==> config.mk <==
export PLATFORM = asap7
export DESIGN_NAME = axi_gp_rw_arbiter_flat
export DESIGN_NICKNAME = d
export VERILOG_FILES = /design/src/rtl/axi_gp_rw_arbiter_if.sv /design/src/rtl/axi_gp_rw_arbiter.sv /design/src/flat_wrapper.sv
export SDC_FILE = /design/constraint.sdc
export NUM_CORES = 1
export LEC_CHECK = 0
export ABC_AREA = 1
export ABC_CLOCK_PERIOD_IN_PS = 210
export BUFFER_PORTS_ARGS = -buffer_cell BUFx3_ASAP7_75t_R
export CORE_AREA = 1 1 15.7 15.9
export CORNER = BC
export CTS_BUF_LIST = BUFx2_ASAP7_75t_R BUFx4_ASAP7_75t_R BUFx8_ASAP7_75t_R
export CTS_CLUSTER_DIAMETER = 30
export DETAILED_ROUTE_END_ITERATION = 8
export DIE_AREA = 0 0 16.7 16.9
export GPL_ROUTABILITY_DRIVEN = 0
export PLACE_DENSITY = 0.64
export SYNTH_ARGS = -nofsm -noshare
export SYNTH_HDL_FRONTEND = slang
export SYNTH_SLANG_ARGS = --single-unit
export TNS_END_PERCENT = 1
==> constraint.sdc <==
# times in ps, capacitances in fF
create_clock -name fclk -period 210 [get_ports fclk]
set_input_delay 63 -clock fclk [delete_from_list [all_inputs] [get_ports fclk]]
set_output_delay 63 -clock fclk [all_outputs]
set_load 2 [all_outputs]
==> src/rtl/axi_gp_rw_arbiter_if.sv <==
// Single-beat AXI3 channel bundle between the PS7 MAXIGP0 master and the fabric register bridge.
interface axi_gp_rw_arbiter_if #(parameter int ID_W = 12);
  logic [31:0]     awaddr;
  logic [ID_W-1:0] awid;
  logic [2:0]      awprot;
  logic            awvalid, awready;
  logic [31:0]     wdata;
  logic [3:0]      wstrb;
  logic [ID_W-1:0] wid;
  logic            wvalid, wready;
  logic [ID_W-1:0] bid;
  logic [1:0]      bresp;
  logic            bvalid, bready;
  logic [31:0]     araddr;
  logic [ID_W-1:0] arid;
  logic [2:0]      arprot;
  logic            arvalid, arready;
  logic [31:0]     rdata;
  logic [ID_W-1:0] rid;
  logic [1:0]      rresp;
  logic            rlast, rvalid, rready;

  modport slave (
    input  awaddr, awid, awprot, awvalid, output awready,
    input  wdata, wstrb, wid, wvalid,     output wready,
    output bid, bresp, bvalid,            input  bready,
    input  araddr, arid, arprot, arvalid, output arready,
    output rdata, rid, rresp, rlast, rvalid, input rready
  );

  modport master (
    output awaddr, awid, awprot, awvalid, input  awready,
    output wdata, wstrb, wid, wvalid,     input  wready,
    input  bid, bresp, bvalid,            output bready,
    output araddr, arid, arprot, arvalid, input  arready,
    input  rdata, rid, rresp, rlast, rvalid, output rready
  );
endinterface

==> src/rtl/axi_gp_rw_arbiter.sv <==
// One-at-a-time AXI3 single-beat slave with round-robin AR/AW arbitration onto a register bus.
// Define AXI_TIMEOUT_EN to abort register accesses that see no reg_ack within TIMEOUT cycles.
module axi_gp_rw_arbiter #(
  parameter int ID_W       = 12,
  parameter int REG_ADDR_W = 8,
  parameter int TIMEOUT    = 64
) (
  input  logic                  fclk,
  input  logic                  reset,
  axi_gp_rw_arbiter_if.slave    ax,
  output logic                  reg_req,
  output logic                  reg_we,
  output logic [REG_ADDR_W-1:0] reg_addr,
  output logic [31:0]           reg_wdata,
  output logic [3:0]            reg_wstrb,
  input  logic                  reg_ack,
  input  logic [31:0]           reg_rdata,
  input  logic                  reg_err
);
  typedef enum logic [2:0] {IDLE, WR_DATA, WR_REQ, WR_RESP, RD_REQ, RD_RESP} state_t;

  state_t          state, state_d;
  logic            prio;  // 0: read preferred, 1: write preferred
  logic            grant_w, grant_r, id_err, ack_ok, abort;
  logic [ID_W-1:0] bid_q, rid_q;
  logic [1:0]      bresp_q, rresp_q;
  logic [31:0]     rdata_q;

  assign grant_w = ax.awvalid && (!ax.arvalid || prio);
  assign grant_r = ax.arvalid && (!ax.awvalid || !prio);
  assign reg_req = (state == WR_REQ) || (state == RD_REQ);
  assign ack_ok  = reg_req && reg_ack;
  assign id_err  = (ax.wid != bid_q);

`ifdef AXI_TIMEOUT_EN
  localparam int CNT_W = $clog2(TIMEOUT + 1);
  logic [CNT_W-1:0] cnt;

  // Fires on the last cycle of the wait window so reg_req stays up exactly TIMEOUT cycles.
  assign abort = reg_req && !reg_ack && (cnt == CNT_W'(TIMEOUT - 1));

  always_ff @(posedge fclk)
    if (reset || state != state_d) cnt <= '0;
    else if (reg_req)              cnt <= cnt + 1'b1;
`else
  assign abort = 1'b0;
`endif

  always_comb begin
    state_d    = state;
    ax.awready = 1'b0;
    ax.arready = 1'b0;
    ax.wready  = 1'b0;
    case (state)
      IDLE: begin
        ax.awready = grant_w;
        ax.arready = grant_r;
        if (grant_w)      state_d = WR_DATA;
        else if (grant_r) state_d = RD_REQ;
      end
      WR_DATA: begin
        ax.wready = 1'b1;
        if (ax.wvalid) state_d = id_err ? WR_RESP : WR_REQ;
      end
      WR_REQ:  if (ack_ok || abort) state_d = WR_RESP;
      WR_RESP: if (ax.bready)       state_d = IDLE;
      RD_REQ:  if (ack_ok || abort) state_d = RD_RESP;
      RD_RESP: if (ax.rready)       state_d = IDLE;
      default: state_d = IDLE;
    endcase
  end

  always_ff @(posedge fclk) begin
    if (reset) begin
      state     <= IDLE;
      prio      <= 1'b0;
      bid_q     <= '0;
      rid_q     <= '0;
      bresp_q   <= '0;
      rresp_q   <= '0;
      rdata_q   <= '0;
      reg_we    <= 1'b0;
      reg_addr  <= '0;
      reg_wdata <= '0;
      reg_wstrb <= '0;
    end else begin
      state <= state_d;
      case (state)
        IDLE:
          if (grant_w) begin
            reg_we   <= 1'b1;
            reg_addr <= ax.awaddr[REG_ADDR_W+1:2];
            bid_q    <= ax.awid;
            prio     <= 1'b0;
          end else if (grant_r) begin
            reg_we   <= 1'b0;
            reg_addr <= ax.araddr[REG_ADDR_W+1:2];
            rid_q    <= ax.arid;
            prio     <= 1'b1;
          end
        WR_DATA:
          if (ax.wvalid) begin
            reg_wdata <= ax.wdata;
            reg_wstrb <= ax.wstrb;
            bresp_q   <= id_err ? 2'b10 : 2'b00;
          end
        WR_REQ:
          if (ack_ok)     bresp_q <= reg_err ? 2'b10 : 2'b00;
          else if (abort) bresp_q <= 2'b10;
        RD_REQ:
          if (ack_ok) begin
            rresp_q <= reg_err ? 2'b10 : 2'b00;
            rdata_q <= reg_err ? 32'h0 : reg_rdata;
          end else if (abort) begin
            rresp_q <= 2'b10;
            rdata_q <= 32'h0;
          end
        default: ;
      endcase
    end
  end

  assign ax.bvalid = (state == WR_RESP);
  assign ax.bid    = bid_q;
  assign ax.bresp  = bresp_q;
  assign ax.rvalid = (state == RD_RESP);
  assign ax.rlast  = ax.rvalid;
  assign ax.rid    = rid_q;
  assign ax.rresp  = rresp_q;
  assign ax.rdata  = rdata_q;

  // Protection bits and sub-word / out-of-window address bits carry no meaning here.
  logic unused;
  assign unused = ^{ax.awprot, ax.arprot,
                    ax.awaddr[31:REG_ADDR_W+2], ax.awaddr[1:0],
                    ax.araddr[31:REG_ADDR_W+2], ax.araddr[1:0]};
endmodule

==> src/flat_wrapper.sv <==
// flat-port wrapper written by rule: the top's interface ports become plain ports
module axi_gp_rw_arbiter_flat 
#(
  parameter int ID_W       = 12,
  parameter int REG_ADDR_W = 8,
  parameter int TIMEOUT    = 64
)
  (fclk, reset, reg_req, reg_we, reg_addr, reg_wdata, reg_wstrb, reg_ack, reg_rdata, reg_err, ax_awaddr, ax_awid, ax_awprot, ax_awvalid, ax_awready, ax_wdata, ax_wstrb, ax_wid, ax_wvalid, ax_wready, ax_bid, ax_bresp, ax_bvalid, ax_bready, ax_araddr, ax_arid, ax_arprot, ax_arvalid, ax_arready, ax_rdata, ax_rid, ax_rresp, ax_rlast, ax_rvalid, ax_rready);
  axi_gp_rw_arbiter_if #(.ID_W(ID_W)) ax_i ();
  input  logic fclk;
  input  logic reset;
  output logic reg_req;
  output logic reg_we;
  output logic [REG_ADDR_W-1:0] reg_addr;
  output logic [31:0] reg_wdata;
  output logic [3:0] reg_wstrb;
  input  logic reg_ack;
  input  logic [31:0] reg_rdata;
  input  logic reg_err;
  input wire logic [$bits(ax_i.awaddr)-1:0] ax_awaddr;
  input wire logic [$bits(ax_i.awid)-1:0] ax_awid;
  input wire logic [$bits(ax_i.awprot)-1:0] ax_awprot;
  input wire logic [$bits(ax_i.awvalid)-1:0] ax_awvalid;
  output wire logic [$bits(ax_i.awready)-1:0] ax_awready;
  input wire logic [$bits(ax_i.wdata)-1:0] ax_wdata;
  input wire logic [$bits(ax_i.wstrb)-1:0] ax_wstrb;
  input wire logic [$bits(ax_i.wid)-1:0] ax_wid;
  input wire logic [$bits(ax_i.wvalid)-1:0] ax_wvalid;
  output wire logic [$bits(ax_i.wready)-1:0] ax_wready;
  output wire logic [$bits(ax_i.bid)-1:0] ax_bid;
  output wire logic [$bits(ax_i.bresp)-1:0] ax_bresp;
  output wire logic [$bits(ax_i.bvalid)-1:0] ax_bvalid;
  input wire logic [$bits(ax_i.bready)-1:0] ax_bready;
  input wire logic [$bits(ax_i.araddr)-1:0] ax_araddr;
  input wire logic [$bits(ax_i.arid)-1:0] ax_arid;
  input wire logic [$bits(ax_i.arprot)-1:0] ax_arprot;
  input wire logic [$bits(ax_i.arvalid)-1:0] ax_arvalid;
  output wire logic [$bits(ax_i.arready)-1:0] ax_arready;
  output wire logic [$bits(ax_i.rdata)-1:0] ax_rdata;
  output wire logic [$bits(ax_i.rid)-1:0] ax_rid;
  output wire logic [$bits(ax_i.rresp)-1:0] ax_rresp;
  output wire logic [$bits(ax_i.rlast)-1:0] ax_rlast;
  output wire logic [$bits(ax_i.rvalid)-1:0] ax_rvalid;
  input wire logic [$bits(ax_i.rready)-1:0] ax_rready;
  assign ax_i.awaddr = ax_awaddr;
  assign ax_i.awid = ax_awid;
  assign ax_i.awprot = ax_awprot;
  assign ax_i.awvalid = ax_awvalid;
  assign ax_awready = ax_i.awready;
  assign ax_i.wdata = ax_wdata;
  assign ax_i.wstrb = ax_wstrb;
  assign ax_i.wid = ax_wid;
  assign ax_i.wvalid = ax_wvalid;
  assign ax_wready = ax_i.wready;
  assign ax_bid = ax_i.bid;
  assign ax_bresp = ax_i.bresp;
  assign ax_bvalid = ax_i.bvalid;
  assign ax_i.bready = ax_bready;
  assign ax_i.araddr = ax_araddr;
  assign ax_i.arid = ax_arid;
  assign ax_i.arprot = ax_arprot;
  assign ax_i.arvalid = ax_arvalid;
  assign ax_arready = ax_i.arready;
  assign ax_rdata = ax_i.rdata;
  assign ax_rid = ax_i.rid;
  assign ax_rresp = ax_i.rresp;
  assign ax_rlast = ax_i.rlast;
  assign ax_rvalid = ax_i.rvalid;
  assign ax_i.rready = ax_rready;
  axi_gp_rw_arbiter #(.ID_W(ID_W), .REG_ADDR_W(REG_ADDR_W), .TIMEOUT(TIMEOUT)) u_core (.fclk(fclk), .reset(reset), .ax(ax_i), .reg_req(reg_req), .reg_we(reg_we), .reg_addr(reg_addr), .reg_wdata(reg_wdata), .reg_wstrb(reg_wstrb), .reg_ack(reg_ack), .reg_rdata(reg_rdata), .reg_err(reg_err));
endmodule
==> metrics.txt, run 1 <==
run status=complete, but fails checks; failing checks=negative setup slack; hold path start=ax_araddr[6]; worst reg2reg startpoint=u_core.state[0]; Fmax achieved=4220 MHz; Die Span Y=16.9 um; M4 wire len=251 um; Synth Warn #=1; final hold vios=0; Crit-path slowest cell=DFFHQNx2; cell mode on critical path=BUFx3; I/O Pins=295; total gr overflow=0; share of cells above drive strength 1=0.550; Antenna Nets Post-Route=0; IO Port Bufs=238; Yosys cell types=27; TritonCTS Buffers=9; WHS Endpoint=u_core.reg_addr[4]; vias in the first global route=5552; Mapped Cells=580; post-layout min period=237 ps; pwr dens=33600 nW/um^2; vias per cell=6.43; 1st-pass router iterations=4; sequential fraction of the synthesis area=0.421; Antenna Cells=0; Post-DP Area=96.5 sq um; wl on M2=741 um; Post-DP HPWL=1390 um; top_reg_cell synth=DFFHQNx1; root buffer cell=BUFx4; Worst EP arrival=174 ps; Netlist Area Pre-Place=74.1 sq um; DR iter-0 viols=75; setup ws final=-26.9 ps; Die Span X=16.7 um; routed wire length=1850 um; Final setup viols=7; CP Launch Type=flop; CP Max Fanout=5; Synth Register Bits=107; Area growth, synth to finish=34.4%; Lkg Pwr=67.6 nW; routed wl M3=715 um; setup tns final=-140 ps; NumNets Final=1001; final worst-path cycle share=1.13; Worst setup EP type=output pin; Clock Path Buffers=2; first-pass GRT wire length=2830 um; FP Rows=54; clock slew seen by the registers of the worst setup and hold paths=24 ps; CTS tree=built; worst hold stages=3; CP max stage delay=56 ps; Hold Path Class=primary input to flop; drt drc=0; average size of a mapped cell=0.128 sq um; H-tree levels=3; Req. time, crit path=147 ps; peak supply drop=6410 uV; cell area after layout=99.6 sq um; Worst R2R Setup Slack=7 ps; r2r worst-path depth=6; crit-path cells=BUFx3 > BUFx4f > AO21x1 > BUFx3; most frequent cells in the layout=267 x BUFx3, 113 x INVx1, 105 x DFFHQNx1; Slew HR=0.709; most common cell after layout, fill and taps aside=BUFx3; Die Footprint=282 sq um; largest net degree at the start of global routing=37; via count=5983; Initial Util=0.347; worst setup path class=flop to output pin; slew of the pin with the lowest slew margin=93.2 ps; WL per Instance=1.99 um; Worst-Skew Late Latency=51 ps; Global Route Usage Sum=0.0784; max-cap check violation count=0; Crit Reg-Reg Endpoint=u_core.reg_wdata[10]; CTS sink count=107; core area=213 sq um; Max Slew Vio Count=0; Worst Skew=3.60 ps; asr flop ratio synth=0; RSZ-0062 raised after global routing=yes
cell usage after synthesis, drive strengths merged (7+ instances only):
library cell / n / share of area
BUF: 50 / 0.057
NOR2: 20 / 0.028
INV: 122 / 0.074
AOI22: 7 / 0.014
NAND3: 9 / 0.019
NAND2: 27 / 0.034
AOI21: 13 / 0.020
AND2: 7 / 0.0091
XOR2: 12 / 0.026
OR5: 36 / 0.057
DFFHQN: 107 / 0.42
AO21: 42 / 0.050
OA21: 52 / 0.072
OA211: 68 / 0.11
repair_timing:
action,CTS,global route
setup buffers,9,3
pin swaps,5,3
endpoints found under the setup margin,7,8
hold buffers,0,0
resized for setup,6,5
flip-flops by register name, summed over array words and instances, names as in the netlist:
register and count:
u_core.ax.bresp 1, u_core.ax.rid 12, u_core.ax.bid 12, u_core.reg_wstrb 4
u_core.ax.rresp 1, u_core.state 3, u_core.reg_addr 8, u_core.reg_wdata 32
u_core.prio 1, u_core.ax.rdata 32, u_core.reg_we 1
where the power goes:
part / internal (mW) / total [mW] / switching [mW]
combinational: 0.863 / 1.71 / 0.843
sequential: 1.13 / 1.21 / 0.0788
clock: 0.163 / 0.437 / 0.275
total: 2.15 / 3.35 / 1.20
area by class of cell:
class / instances / area, sq um
flip-flops and latches: 107 / 31.2
tie cells: 2 / 0.0875
clock buffers: 11 / 1.27
repair buffers: 276 / 24.6
inverters: 122 / 5.55
well taps: 108 / 3.15
fillers: 1134 / 114
multi-input cells: 300 / 33.2
clock inverters: 5 / 0.437
kinds of logic (layout without fill, tap and decap cells):
group	count (synthesis)	count (layout)	share of synthesized area
AO/OA/AOI/OAI	184	184	0.266
buffers and inverters	172	414	0.131
flip-flops	107	107	0.421
AND/OR/NAND/NOR	104	104	0.156
XOR/XNOR	12	12	0.0260
other	1	2	0.000590
routing by layer:
metal,up-vias,GRT usage,part of all wire
M1,2426,-,-
M2,2975,0.180,0.40
M3,441,0.125,0.39
M4,141,0.0464,0.14
M5,0,0.0402,0.078
M6,0,0,0
M7,-,0,0
worst max-delay path by stage:
stage | cells past startpoint | start | endpoint | slack (ps)
final | 4 | u_core.state[0] | reg_req | -27
after global routing | 5 | u_core.state[1] | ax_arready | -36
after CTS | 5 | u_core.state[0] | ax_arready | -30
after detailed placement | 4 | u_core.state[0] | u_core.reg_wdata[10] | 4
after global placement | 4 | u_core.state[0] | u_core.reg_wdata[10] | 7
after floorplan | 5 | u_core.state[1] | ax_awready | 9
critical path: cells and delay by family, from the launching register on:
family	cells	cell delay, ps
flops	1	56
buf+inv	3	50
compound gates	1	17
metrics by stage:
step	std cells	hold slack [ps]	worst slack, ps	power [mW]	util
after floorplan	581	45.1	8.93	2.41	-
after global placement	903	46.7	7.49	2.87	0.452
after detailed placement	903	46.7	4.47	2.87	0.452
after CTS	928	20.6	-30.5	3.35	0.465
after global routing	931	19.5	-35.6	3.47	0.467
final	931	22.9	-26.9	3.35	0.467
Power figures use the tool's default switching activity.
==> inputs of run 2 (changes only) <==
Settings changed: CTS_BUF_LIST BUFx2_ASAP7_75t_R BUFx4_ASAP7_75t_R BUFx8_ASAP7_75t_R to BUFx4_ASAP7_75t_R BUFx8_ASAP7_75t_R, GPL_TIMING_DRIVEN set to 0, TNS_END_PERCENT 1 to not set.
==> metrics.txt, run 2 (same netlist as run 1, synthesis figures left out) <==
Crit-path slowest cell=DFFHQNx1; Worst setup EP type=output pin; Clock Path Buffers=2; final core utilization=0.477; peak supply drop=6520 uV; Final setup viols=7; CP Max Fanout=4; worst reg2reg startpoint=u_core.state[0]; total power=3.43 mW; worst setup path class=flop to output pin; I/O Pins=295; Req. time, crit path=147 ps; hold path start=ax_araddr[4]; most frequent cells in the layout=267 x BUFx3, 114 x INVx1, 105 x DFFHQNx1; final hold vios=0; routed wire length=1950 um; core area=213 sq um; H-tree levels=3; RSZ-0062 raised after global routing=yes; failing checks=negative setup slack; wl on M2=768 um; FP Rows=54; crit-path cells=BUFx6f > NAND2x2 > BUFx3 > NOR2x2 > AO21x1 > BUFx3; worst hold stages=3; Initial Util=0.347; M4 wire len=244 um; Crit path max-delay family=buffers and inverters; setup tns final=-175 ps; IO Port Bufs=238; CP max stage delay=40 ps; first-pass GRT wire length=2960 um; vias in the first global route=5765; Global Route Usage Sum=0.0827; Antenna Nets Post-Route=0; cell mode on critical path=BUFx3; uppermost layer routed=M5; WP buf/inv=3; max-cap check violation count=0; run status=complete, but fails checks; final worst-path cycle share=1.15; Lkg Pwr=69.3 nW; root buffer cell=BUFx4; largest net degree at the start of global routing=19; TritonCTS Buffers=9; critical path depth in cells=6; total gr overflow=0; Antenna Cells=0; Hold Path Class=primary input to flop; pwr dens=33700 nW/um^2; Die Span Y=16.9 um; setup ws final=-31.6 ps; Post-DP Area=98.1 sq um; WL per Instance=2.02 um; drt drc=0; CTS tree=built; clock slew seen by the registers of the worst setup and hold paths=24 ps; CTS Hold Bufs=0; Fmax achieved=4140 MHz; Die Span X=16.7 um; vias per cell=6.36; Slew HR=0.848; cell area after layout=102 sq um; routed wl M3=775 um; Worst Skew=3.59 ps; Die Footprint=282 sq um; Post-DP HPWL=1530 um; DR iter-0 viols=122; Worst EP arrival=179 ps; CTS sink count=107; slew of the pin with the lowest slew margin=48.7 ps; via count=6115; Place WS=-20.2 ps; crit path from=u_core.state[0]; r2r worst-path depth=11; Max Slew Vio Count=0; NumNets Final=1031; CP Launch Type=flop; Area growth, synth to finish=37.3%; share of cells above drive strength 1=0.565; post-layout min period=242 ps; 1st-pass router iterations=3; Worst-Skew Late Latency=51 ps; most common cell after layout, fill and taps aside=BUFx3
run 2: cell types whose count changed in the layout (fill, tap and decap cells not counted), sizes merged:
cell / delta
BUF: +31
INV: -1
run 2: worst reg2reg max path, stage delays in order (launching register included):
cell and delay [ps]:
DFFHQNx1 41, BUFx6f 16, NAND2x2 9, NOR2x2 14
INVx4 10, NOR2x2 10, BUFx3 14, BUFx3 12
BUFx3 14, BUFx3 20, OA21x2 21, OA21x2 15
run 2: report_power, final:
group | leakage (nW) | total, mW | internal (mW) | switching, mW
clock network | 1.45 | 0.457 | 0.182 | 0.275
registers | 17.6 | 1.20 | 1.13 | 0.0727
logic | 50.3 | 1.77 | 0.904 | 0.864
run 2: area by class of cell:
cell class / instances / area, sq um
buffer: 47 / 3.82
clock buffer: 12 / 1.44
clock inverter: 4 / 0.394
fill: 1186 / 112
inverter: 122 / 5.53
multi-input combinational: 300 / 33.2
sequential: 107 / 31.2
tap: 108 / 3.15
tie: 2 / 0.0875
timing repair buffer: 259 / 22.9
run 2: final timing paths:
path | slack, ps | end
setup reg to reg | 8 | u_core.ax.rid[5]
hold / removal | 22 | u_core.reg_addr[2]
setup / recovery | -32 | reg_req
hold reg to reg | 47 | u_core.reg_addr[7]
run 2: per-layer routing:
metal | global-route usage | vias to the layer above
M1 | - | 2486
M2 | 0.185 | 3065
M3 | 0.136 | 425
M4 | 0.0461 | 139
M5 | 0.0444 | 0
M6 | 0 | 0
M7 | 0 | -
run 2: what timing repair did:
item / CTS / global route
setup endpoints to repair: 7 / 7
endpoints found under the hold margin: 0 / 0
pin swaps: 4 / 2
setup buffers: 16 / 5
gates cloned: 0 / 0
gates resized for setup: 13 / 4
run 2: through the flow:
| stage | hold WS, ps | cells |
|---|---|---|
| CTS | 19.9 | 958 |
| floorplan | 45.1 | 581 |
| global placement | 46.5 | 927 |
| global route | 18.7 | 961 |
| detailed placement | 46.8 | 927 |
| finish | 22.2 | 961 |
==> inputs of run 3 (changes only) <==
Settings changed: ABC_CLOCK_PERIOD_IN_PS 210 to 190, PLACE_DENSITY 0.64 to 0.67, SETUP_SLACK_MARGIN set to 15.0.
Clock period 210 ps to 190 ps, I/O delays scaled along.
==> metrics.txt, run 3 (same netlist as run 1, synthesis figures left out) <==
IO Port Bufs=238; cell mode on critical path=NOR2x2; total gr overflow=0; Final setup viols=43; peak supply drop=8470 uV; most frequent cells in the layout=298 x BUFx3, 116 x INVx1, 105 x DFFHQNx1; Crit path max-delay family=flip-flops; run status=complete, but fails checks; CTS tree=built; first-pass GRT wire length=3080 um; share of cells above drive strength 1=0.598; Hold Path Class=primary input to flop; Post-DP HPWL=1520 um; via count=6538; CP max stage delay=51 ps; CP Max Fanout=4; crit-path cells=NAND2x2 > NOR2x2 > INVx4 > NOR2x2 > BUFx12f > BUFx6f; core area=213 sq um; CP Launch Type=flop; Place WS=-29.6 ps; CTS Hold Bufs=0; final worst-path cycle share=1.25; Die Span X=16.7 um; Placed Cells=927; setup ws final=-48.2 ps; Req. time, crit path=133 ps; WP buf/inv=3; TritonCTS Buffers=9; Antenna Cells=0; final cell count without fillers=1024; vias in the first global route=6187; Worst R2R Setup Slack=-6 ps; root buffer cell=BUFx4; H-tree levels=3; r2r worst-path depth=9; routed wire length=2040 um; Fmax achieved=4200 MHz; Worst setup EP type=output pin; worst setup path class=flop to output pin; critical path depth in cells=6; pwr dens=38100 nW/um^2; Register Area=31.2 sq um; final hold vios=0; Area growth, synth to finish=49.3%; RSZ-0062 raised after global routing=yes; WL per Instance=1.99 um; drt drc=0; max-cap check violation count=0; Worst-Skew Late Latency=50 ps; DR iter-0 viols=88; total power=4.22 mW; worst hold stages=3; most common cell after layout, fill and taps aside=BUFx3; Slew HR=0.847; Antenna Nets Post-Route=0; I/O Pins=295; post-layout min period=238 ps; NumNets Final=1095; FILL cells=1160; Initial Util=0.347; Die Footprint=282 sq um; Multi-input gate area=33.9 sq um; Worst EP arrival=181 ps; setup tns final=-437 ps; slew of the pin with the lowest slew margin=49.1 ps; failing checks=negative setup slack; Worst Skew=3.77 ps; CTS sink count=107; Clock Path Buffers=2; Lkg Pwr=80.3 nW; Die Span Y=16.9 um; largest net degree at the start of global routing=17; 1st-pass router iterations=4; Crit-path slowest cell=DFFHQNx2; vias per cell=6.38; Max Slew Vio Count=0; Global Route Usage Sum=0.0851; clock slew seen by the registers of the worst setup and hold paths=23 ps; FP Rows=54
==> run 3: worst paths after layout <==
path                                       endpoint                from
worst min register to register   u_core.ax.rresp[1]  u_core.ax.rresp[1]
worst max register to register  u_core.reg_wdata[8]     u_core.state[0]
worst max-delay path                     ax_awready     u_core.state[1]
worst min-delay path             u_core.reg_addr[4]        ax_araddr[6]
==> run 3: area by class of cell <==
cell class	instances	area share
tap	108	0.0285
tie	2	0.000791
inverter	122	0.0502
sequential	107	0.282
clock buffer	12	0.0131
multi-input combinational	301	0.307
clock inverter	3	0.00237
timing repair buffer	319	0.265
buffer	50	0.0508
==> run 3: layer usage <==
layer	share of wire	GRT usage	routed length, um
M2	0.38	0.188	782
M6	0	0	0
M4	0.11	0.0425	221
M3	0.43	0.150	879
M7	0	0	0
M5	0.075	0.0398	152
==> run 3: worst reg2reg max path, delay by kind of cell, from the launching register on <==
family                 cells  stage delay (ps)
DFF                        1               40
AOI/OAI and AO/OA          1               26
and+or+nand+nor            1               32
buffers and inverters      7               98
==> run 3: stage by stage <==
| stage | cell area (sq um) | util | hold slack (ps) |
|---|---|---|---|
| detailed placement | 98.2 | 0.460 | 46.7 |
| floorplan | 74.3 | - | 45.1 |
| global route | 111 | 0.518 | 13.8 |
| CTS | 107 | 0.503 | 14.9 |
| finish | 111 | 0.518 | 17.2 |
| global placement | 98.2 | 0.460 | 46.5 |
==> run 3: timing repair <==
action | CTS | global route
cloned | 8 | 2
setup endpoints to repair | 104 | 133
setup buffers | 43 | 29
pin swaps | 15 | 11
gates resized for setup | 82 | 21
==> run 3: report_power, final <==
group | internal (mW) | leakage (nW) | total (mW) | switching [mW]
Sequential | 1.25 | 17.6 | 1.32 | 0.0763
Clock | 0.196 | 1.34 | 0.484 | 0.288
Combinational | 1.34 | 61.4 | 2.41 | 1.07
